`config.mk`:
```
export PLATFORM = asap7
export DESIGN_NAME = mem_responder
export DESIGN_NICKNAME = d
export VERILOG_FILES = /design/src/rtl/mem_responder.sv
export SDC_FILE = /design/constraint.sdc
export NUM_CORES = 2
export LEC_CHECK = 0
export BUFFER_PORTS_ARGS = -buffer_cell BUFx2_ASAP7_75t_R
export CAP_MARGIN = 5
export CORE_ASPECT_RATIO = 0.5
export CORE_UTILIZATION = 68
export CORNER = BC
export DETAILED_ROUTE_END_ITERATION = 8
export PLACE_DENSITY = 0.95
export SLEW_MARGIN = 0
export SYNTH_ARGS = -nofsm -noshare
export SYNTH_HDL_FRONTEND = slang
export SYNTH_SLANG_ARGS = --single-unit
```
`constraint.sdc`:
```
# times in ps, capacitances in fF
create_clock -name clk_i -period 705 [get_ports clk_i]
set_clock_uncertainty 10 [all_clocks]
set_input_delay 70.5 -clock clk_i [delete_from_list [all_inputs] [get_ports clk_i]]
set_output_delay 70.5 -clock clk_i [all_outputs]
set_load 0.5 [all_outputs]
```
`src/rtl/mem_responder.sv`:
```
// rtl/mem_responder.sv - word memory behind a single-outstanding request/response handshake
// Each accepted request is answered exactly LATENCY+1 cycles later with a one-cycle response pulse.
module mem_responder #(
  parameter int DEPTH_WORDS = 64,
  parameter int LATENCY     = 2
) (
  input  logic        clk_i,
  input  logic        reset_i,
  input  logic        req_valid_i,
  input  logic        req_we_i,
  input  logic [31:0] addr_i32,
  input  logic [31:0] write_data_i32,
  output logic        req_ready_o,
  output logic        resp_valid_o,
  output logic [31:0] read_data_o32,
  output logic        err_o
);

  localparam int         AW  = $clog2(DEPTH_WORDS);
  localparam logic [3:0] LAT = 4'(LATENCY);

  typedef enum logic [1:0] {IDLE, WAIT, RESP} state_e;

  state_e          state_q, state_d;
  logic [3:0]      cnt_q, cnt_d;
  logic            live_q;
  logic            we_q, we_d;
  logic            err_q, err_d;
  logic [AW-1:0]   idx_q, idx_d;
  logic [31:0]     wdata_q, wdata_d;
  logic [31:0]     rdata_q, rdata_d;
  logic [31:0]     mem_q [DEPTH_WORDS];

  logic            addr_err;
  logic            commit;
  logic            do_write;

  assign addr_err = (addr_i32[1:0] != 2'b00) || (addr_i32[31:AW+2] != '0);

  // The *_d request fields carry the live inputs on the accept edge and the
  // latched copy afterwards, so commit logic works even when LATENCY is zero.
  always_comb begin
    state_d = state_q;
    cnt_d   = cnt_q;
    we_d    = we_q;
    err_d   = err_q;
    idx_d   = idx_q;
    wdata_d = wdata_q;
    case (state_q)
      IDLE: begin
        if (req_valid_i && live_q) begin
          we_d    = req_we_i;
          err_d   = addr_err;
          idx_d   = addr_i32[AW+1:2];
          wdata_d = write_data_i32;
          if (LAT == 4'd0) begin
            state_d = RESP;
          end else begin
            state_d = WAIT;
            cnt_d   = LAT;
          end
        end
      end
      WAIT: begin
        if (cnt_q <= 4'd1) begin
          state_d = RESP;
          cnt_d   = 4'd0;
        end else begin
          cnt_d = cnt_q - 4'd1;
        end
      end
      RESP:    state_d = IDLE;
      default: state_d = IDLE;
    endcase
  end

  assign commit   = (state_d == RESP) && (state_q != RESP);
  assign do_write = reset_i && commit && we_d && !err_d;

  always_comb begin
    rdata_d = rdata_q;
    if (commit) begin
      if (err_d)     rdata_d = 32'h0;
      else if (we_d) rdata_d = wdata_d;
      else           rdata_d = mem_q[idx_d];
    end
  end

  always_ff @(posedge clk_i) begin
    if (!reset_i) begin
      state_q <= IDLE;
      cnt_q   <= 4'd0;
      live_q  <= 1'b0;
      we_q    <= 1'b0;
      err_q   <= 1'b0;
      idx_q   <= '0;
      wdata_q <= 32'h0;
      rdata_q <= 32'h0;
    end else begin
      state_q <= state_d;
      cnt_q   <= cnt_d;
      live_q  <= 1'b1;
      we_q    <= we_d;
      err_q   <= err_d;
      idx_q   <= idx_d;
      wdata_q <= wdata_d;
      rdata_q <= rdata_d;
    end
  end

  // Storage survives reset on purpose.
  always_ff @(posedge clk_i) begin
    if (do_write) mem_q[idx_d] <= wdata_d;
  end

  assign req_ready_o   = (state_q == IDLE) && live_q;
  assign resp_valid_o  = (state_q == RESP);
  assign err_o         = (state_q == RESP) && err_q;
  assign read_data_o32 = rdata_q;

endmodule

```
# [Word level (Yosys, flattened, before mapping)]
# Memory sizes are Yosys's and may differ from the RTL's.
# Index checks and enable logic that the tools add are counted.
[classes] addsub=1 n_lt_le_gt_ge=1 n_eq_ne=5 mux=19 n_reduce_logical=14
[ops] op="2-to-1 mux 32 bit" count=4
[ops] op="nonzero test 24 bit" count=1
[ops] op="2-to-1 mux 6 bit" count=2
[ops] op="2-to-1 mux 4 bit" count=2
[ops] op="case mux 4 bit (2 select lines)" count=1
[ops] op="logical AND 1 bit" count=7
[ops] op="2-to-1 mux 1 bit" count=7
[ops] op="equality test 2 bit (second input constant)" count=2
[ops] op="<= comparator 4 x 1 -> 1 bit (second input constant)" count=1
[ops] op="2-to-1 mux 2 bit" count=2
[ops] op="!= test 2 bit (second input constant)" count=2
[ops] op="case mux 2 bit (2 select lines)" count=1
[ops] op="nonzero test 2 bit" count=2
[ops] op="subtractor 4 x 1 -> 4 bit (second input constant)" count=1
[ops] op="equality test 2 x 1 -> 1 bit (second input constant)" count=1
[ops] op="logical NOT 2 bit" count=1
[ops] op="AND reduction 2 bit" count=1
[ops] op="logical NOT 1 bit" count=1
[ops] op="logical OR 1 bit" count=1
[totals] ff_bits=79 ram_bits=2048 inputBits=68 word_cells=49 n_memories=1
[memory_table] memory="mem_q" depth=64 width=32 rd=1 rd_ports_with_merged_regs=0 write_ports=1 line="32" text="logic [31:0] mem_q [DEPTH_WORDS];"

# [Logic depth before layout (Yosys ltp)]
[depth] word_depth=10 mapped_depth=12 depth_no_buf=7

# [Worst setup path before layout]
# Ideal clock, no wire load.
[synth_path] path_type="input to register" start="input req_valid_i" end="memory mem_q[7][10]" t_arrival_ps=294.5 required_ps=679.9 slack_ps=385.4 path_stages=10 path_buffers=3 path_cell_list="INVx1 > OR4x2 > AO22x2 > BUFx3 > OR5x1 > OR2x2 > BUFx6f > BUFx12f > NAND2x1 > OA21x2"
[synth_between] elab_chain_cells=10 word_cells_on_any_way=19 classes_between="1 x eq/ne; 12 x mux; 6 x reduce/logical"
[synth_lines] item="start: declaration" line="9" text="input logic req_valid_i,"
[synth_lines] item="logical AND 1 bit *" line="51" text="if (req_valid_i && live_q) begin"
[synth_lines] item="2-to-1 mux 2 bit" line="51"
[synth_lines] item="case mux 2 bit (2 select lines)" line="49" text="case (state_q)"
[synth_lines] item="equality test 2 bit" line="77" text="assign commit = (state_d == RESP) && (state_q != RESP);"
[synth_lines] item="logical AND 1 bit" line="77"
[synth_lines] item="logical AND 1 bit (3 in a row)" line="78" text="assign do_write = reset_i && commit && we_d && !err_d;"
[synth_lines] item="2-to-1 mux 1 bit" line="113" text="if (do_write) mem_q[idx_d] <= wdata_d;"
[synth_lines] item="2-to-1 mux 1 bit (implied by the code)" line="113"
[synth_lines] item="end: declaration" line="32"
# Every way passes the cells marked *; elsewhere a longest branch is shown, timed or not.

# [Worst setup path in the final report]
[layout_path] start="register live_q" end="register rdata_q[6], in the netlist read_data_o32[6]"
[layout_between] elab_chain_cells=6 word_cells_on_any_way=16 classes_between="1 x eq/ne; 12 x mux; 2 x reduce/logical; 1 x memory"
[layout_lines] item="start: declaration" line="26" text="logic live_q;"
[layout_lines] item="start signal: assignment" line="93" text="live_q <= 1'b0;"
[layout_lines] item="start signal: assignment" line="102" text="live_q <= 1'b1;"
[layout_lines] item="logical AND 1 bit *" line="51"
[layout_lines] item="2-to-1 mux 6 bit" line="51"
[layout_lines] item="2-to-1 mux 6 bit" line="49"
[layout_lines] item="memory read (64 x 32 bit)"
[layout_lines] item="2-to-1 mux 32 bit" line="84" text="else if (we_d) rdata_d = wdata_d;"
[layout_lines] item="2-to-1 mux 32 bit" line="83" text="if (err_d) rdata_d = 32'h0;"
[layout_lines] item="end signal: assignment" line="107" text="rdata_q <= rdata_d;"
[layout_lines] item="end: declaration" line="31" text="logic [31:0] rdata_q, rdata_d;"
# Marks and branches as above.
# A chain may end at the register's enable or synchronous reset.

==> Implementation_results.wiki <==
{| class="wikitable"
! Metric !! Value
|-
| Number of global-route vias before repair || 92,657
|-
| Critical Path Start Type || flip-flop
|-
| Count of buffers inserted at the top-level ports || ~100
|-
| Largest delay contributor family on the critical path || compound AO/OA/AOI/OAI gates
|-
| Critical path buffer and inverter count || 2
|-
| Total wirelength of the detailed-routed design || 38,100 um
|-
| Clk Tree Root Cell || BUFx16f_ASAP7_75t_R
|-
| Max Buffers Root-to-Sink || 3
|-
| Type of the worst setup path || reg2reg
|-
| Routed Antenna Nets || 0
|-
| Outcome || finished clean
|-
| Deepest level of the CTS H-tree || 3
|-
| Number of stages on the worst setup path || 8
|-
| Insertion delay of the later-clocked pin in the worst-skew pair || 90 ps
|-
| Final-report hold violation count || 0
|-
| Post-synth top area share || 0.412
|-
| Die X || 68.5 um
|-
| Gate count of the mapped netlist || 11,054
|-
| Post-DP Area || 1430 um^2
|-
| Final core occ || 0.678
|-
| Design Area, Final || around 1500 um^2
|-
| Number of setup violations in the final report || 0
|-
| Yosys synthesis warning count || 1
|-
| Initial DRC Count || between 3,000 and 4,000
|-
| Share of the yosys chip area belonging to registers || 0.412
|-
| Largest area contributor in the synthesized netlist || DFFHQNx1_ASAP7_75t_R
|-
| Accumulated negative setup slack || 0 ps
|-
| Number of buffers created by CTS || 92
|-
| Cells along the critical path || INVx2 > AO31x2 > NAND2x2 > BUFx6f > AOI211x1 > OR4x1 > AO32x1 > OA31x2
|-
| Synthesized area || around 1500 um^2
|-
| VDD IR-drop max || roughly 4400 uV
|-
| Highest fanout seen on the critical path || 96
|-
| Nature of the critical path endpoint || flip-flop
|-
| First-pass GRT wire length || between 50,000 and 60,000 um
|-
| Number of standard-cell rows in the floorplan || 122
|-
| CTS tree || built
|-
| M4 track demand over resource in global routing || 0.0883
|-
| Most used routing layer in global routing || M2
|-
| Combinational share of power || 0.105
|-
| Instance count along the most critical hold path || 4
|-
| Max-slew violation total from the final report || 0
|-
| Crit path required time || 773 ps
|-
| Portion of total power attributed to sequential cells || 0.496
|-
| Initial Util || 0.687
|-
| Remaining max-slew budget at the tightest pin || 0.0427
|-
| Total congestion overflow after global routing || 0
|-
| Net Sw Frac || 0.239
|-
| Switching power summed over all nets || approximately 2.2 mW
|-
| DRC || 0
|-
| Diode insertion count for antenna repair || 0
|-
| Highest cell delay on the worst timing path || 72 ps
|-
| Final HPWL from detailed placement || approximately 22,000 um
|-
| Global Route M2 Usage || 0.401
|-
| Total global routing track utilization || 0.183
|-
| Number of max-capacitance violations reported || 0
|-
| Top-level port count || just over 100
|-
| Die extent in y || 35.3 um
|-
| Flip-flop and latch count after synthesis || 2,127
|-
| Fraction of power consumed by the clock network || 0.399
|-
| Leakage power || ~1100 nW
|-
| Fmax achieved || approximately 1.9 GHz
|-
| Number of vias in the routed layout || 105,764
|-
| Internal Power || 7.12 mW
|-
| Data arrival at the endpoint of the critical path || 606 ps
|-
| Syn Area/Cell || 0.136 um^2
|-
| Flop2flop setup slack || between 150 and 200 ps
|-
| Routability-driven placement congestion ratio || 0.610
|-
| Pin slew with the least headroom to its limit || 306 ps
|-
| Iteration count of the initial detailed-routing pass || 8
|-
| Final net count || between 10,000 and 15,000
|-
| Fill cell total of the finished layout || 8,906
|-
| Maximum number of pins on one net before global-route repair || ~120
|-
| Routed wire per std cell || approximately 3.6 um
|-
| Mapped Nets || 11,122
|-
| Post-synthesis to final-layout area growth || -1.28%
|-
| Area of the die || 2410 um^2
|-
| RSZ-0062 raised after global routing || no
|-
| Area of the placeable core || approximately 2200 um^2
|-
| Cell area power density || 6300 nW/um^2
|-
| Cell with the largest stage delay on the worst path || NAND2x2_ASAP7_75t_R
|-
| Hold Worst Slack || between 20 and 25 ps
|-
| Number of cell instances on the worst register-to-register path || 8
|-
| Final worst-path cycle share || 0.762
|-
| Total power of the final layout || 9.35 mW
|-
| Post-route minimum period || 537 ps
|-
| Number of distinct library cells after synthesis || 38
|-
| Main area contributors after synthesis || DFFHQNx1_ASAP7_75t_R 41%, OA21x2_ASAP7_75t_R 17%, NAND2x1_ASAP7_75t_R 12%
|-
| GR M3 Demand/Resource || 0.361
|-
| Mean number of vias per cell || 9.92
|-
| Worst hold path type || in2reg
|-
| CTS clock-pin slew for the worst setup and hold paths || ~20 ps
|-
| Num Clock Sinks || 2,127
|-
| Number of gates resized after cts || 0
|-
| Proportion of layout cells with a drive suffix above 1 || 0.331
|}
-- cells in the final DEF (no fill, tap or decap), drive strengths merged, types with 3 or more instances in the layout --
| cell type | Yosys | layout |
|---|---|---|
| AO32 | 64 | 64 |
| NAND2 | 2055 | 2055 |
| AND3 | 687 | 687 |
| DFFHQN | 2127 | 2127 |
| OR5 | 40 | 40 |
| OAI21 | 384 | 384 |
| BUF | 1275 | 492 |
| OR4 | 45 | 45 |
| INV | 373 | 390 |
| NOR2 | 67 | 67 |
| AOI211 | 417 | 417 |
| AOI21 | 67 | 67 |
| AO21 | 68 | 68 |
| OA211 | 3 | 3 |
| AO33 | 160 | 160 |
| OR2 | 65 | 65 |
| AND2 | 49 | 49 |
| OA33 | 128 | 128 |
| OR3 | 461 | 461 |
| OA21 | 2434 | 2434 |
| AND4 | 8 | 8 |
| AO221 | 32 | 32 |
| OA31 | 36 | 36 |
| AO31 | 5 | 5 |
-- layer usage --
metal / share of wire / routed length, um / vias to the layer above
M7: 0.0012 / 45 / -
M1: - / - / 36612
M6: 0.0022 / 84 / 12
M4: 0.22 / 8250 / 1300
M5: 0.040 / 1540 / 71
M3: 0.46 / 17600 / 11614
M2: 0.28 / 10600 / 56155
-- power groups by stage --
stage	Combinational, mW	Clock, mW	Sequential, mW
6_report	0.985	3.73	4.63
5_1_grt	1.00	3.81	4.63
4_1_cts	0.956	3.69	4.64
3_5_place_dp	0.952	0	4.81
3_3_place_gp	0.946	0	4.81
2_1_floorplan	0.825	0	4.80
-- synthesized netlist by cell type --
library cell / count
AO211x2_ASAP7_75t_R: 1
BUFx5_ASAP7_75t_R: 3
OA211x2_ASAP7_75t_R: 3
AOI211x1_ASAP7_75t_R: 417
OR4x1_ASAP7_75t_R: 44
BUFx12f_ASAP7_75t_R: 54
AND4x1_ASAP7_75t_R: 6
AO31x2_ASAP7_75t_R: 5
OR5x1_ASAP7_75t_R: 40
INVx2_ASAP7_75t_R: 1
AND3x1_ASAP7_75t_R: 687
BUFx3_ASAP7_75t_R: 260
NAND2x2_ASAP7_75t_R: 1
BUFx6f_ASAP7_75t_R: 114
AOI21x1_ASAP7_75t_R: 67
OAI22x1_ASAP7_75t_R: 1
OA21x2_ASAP7_75t_R: 2434
AOI22x1_ASAP7_75t_R: 1
DFFHQNx1_ASAP7_75t_R: 2127
OA31x2_ASAP7_75t_R: 36
INVx1_ASAP7_75t_R: 372
OR4x2_ASAP7_75t_R: 1
OR2x2_ASAP7_75t_R: 65
BUFx4f_ASAP7_75t_R: 31
OA33x2_ASAP7_75t_R: 128
OAI21x1_ASAP7_75t_R: 384
AO33x2_ASAP7_75t_R: 160
AO21x1_ASAP7_75t_R: 68
NOR2x1_ASAP7_75t_R: 67
AND2x4_ASAP7_75t_R: 1
AND2x2_ASAP7_75t_R: 48
AND4x2_ASAP7_75t_R: 2
BUFx2_ASAP7_75t_R: 813
AO221x1_ASAP7_75t_R: 32
NAND2x1_ASAP7_75t_R: 2054
OR3x1_ASAP7_75t_R: 461
AO32x1_ASAP7_75t_R: 64
AO22x2_ASAP7_75t_R: 1
-- worst paths after layout --
path	start	to
setup / recovery	live_q	read_data_o32[6]
hold / removal	write_data_i32[24]	wdata_q[24]
setup reg to reg	live_q	read_data_o32[6]
hold reg to reg	mem_q[2][25]	mem_q[2][25]
-- sequential cells by signal, indices dropped and copies added, names as in the netlist --
register       cells
idx_q              6
cnt_q              4
live_q             1
state_q            2
wdata_q           32
mem_q           2048
read_data_o32     32
err_q              1
we_q               1
-- area by class of cell --
class / instances / area [um^2] / share of cell area
Inverter: 373 / 16.3 / 0.0110
Clock buffer: 143 / 50.4 / 0.0339
Multi-Input combinational cell: 7279 / 751 / 0.506
Tap cell: 368 / 10.7 / 0.00723
Timing Repair Buffer: 349 / 34.4 / 0.0232
Clock inverter: 18 / 1.72 / 0.00116
Sequential cell: 2127 / 620 / 0.418
-- worst reg2reg max path, stage delays in order, from the launching register on --
cell and delay [ps]:
DFFHQNx1_ASAP7_75t_R 63, INVx2_ASAP7_75t_R 35, AO31x2_ASAP7_75t_R 71, NAND2x2_ASAP7_75t_R 82, BUFx6f_ASAP7_75t_R 43, AOI211x1_ASAP7_75t_R 143, OR4x1_ASAP7_75t_R 35, AO32x1_ASAP7_75t_R 30
OA31x2_ASAP7_75t_R 20
-- cell families after synthesis --
group | after synthesis | synth area share
AO/OA/AOI/OAI | 3802 | 0.295
AND/OR/NAND/NOR | 3477 | 0.204
flip-flops | 2127 | 0.412
buffers and inverters | 1648 | 0.0885
-- metrics by stage --
stage | worst slack, ps | cells
5_1_grt | 186 | 10657
3_5_place_dp | 174 | 10493
6_report | 168 | 10657
3_3_place_gp | 185 | 10493
2_1_floorplan | 385 | 11054
4_1_cts | 218 | 10655
-- repair_timing --
action	4_1_cts	5_1_grt
hold endpoints to repair	1	0
setup buffers	0	0
hold buffers	1	0
Power figures use the tool's default switching activity.
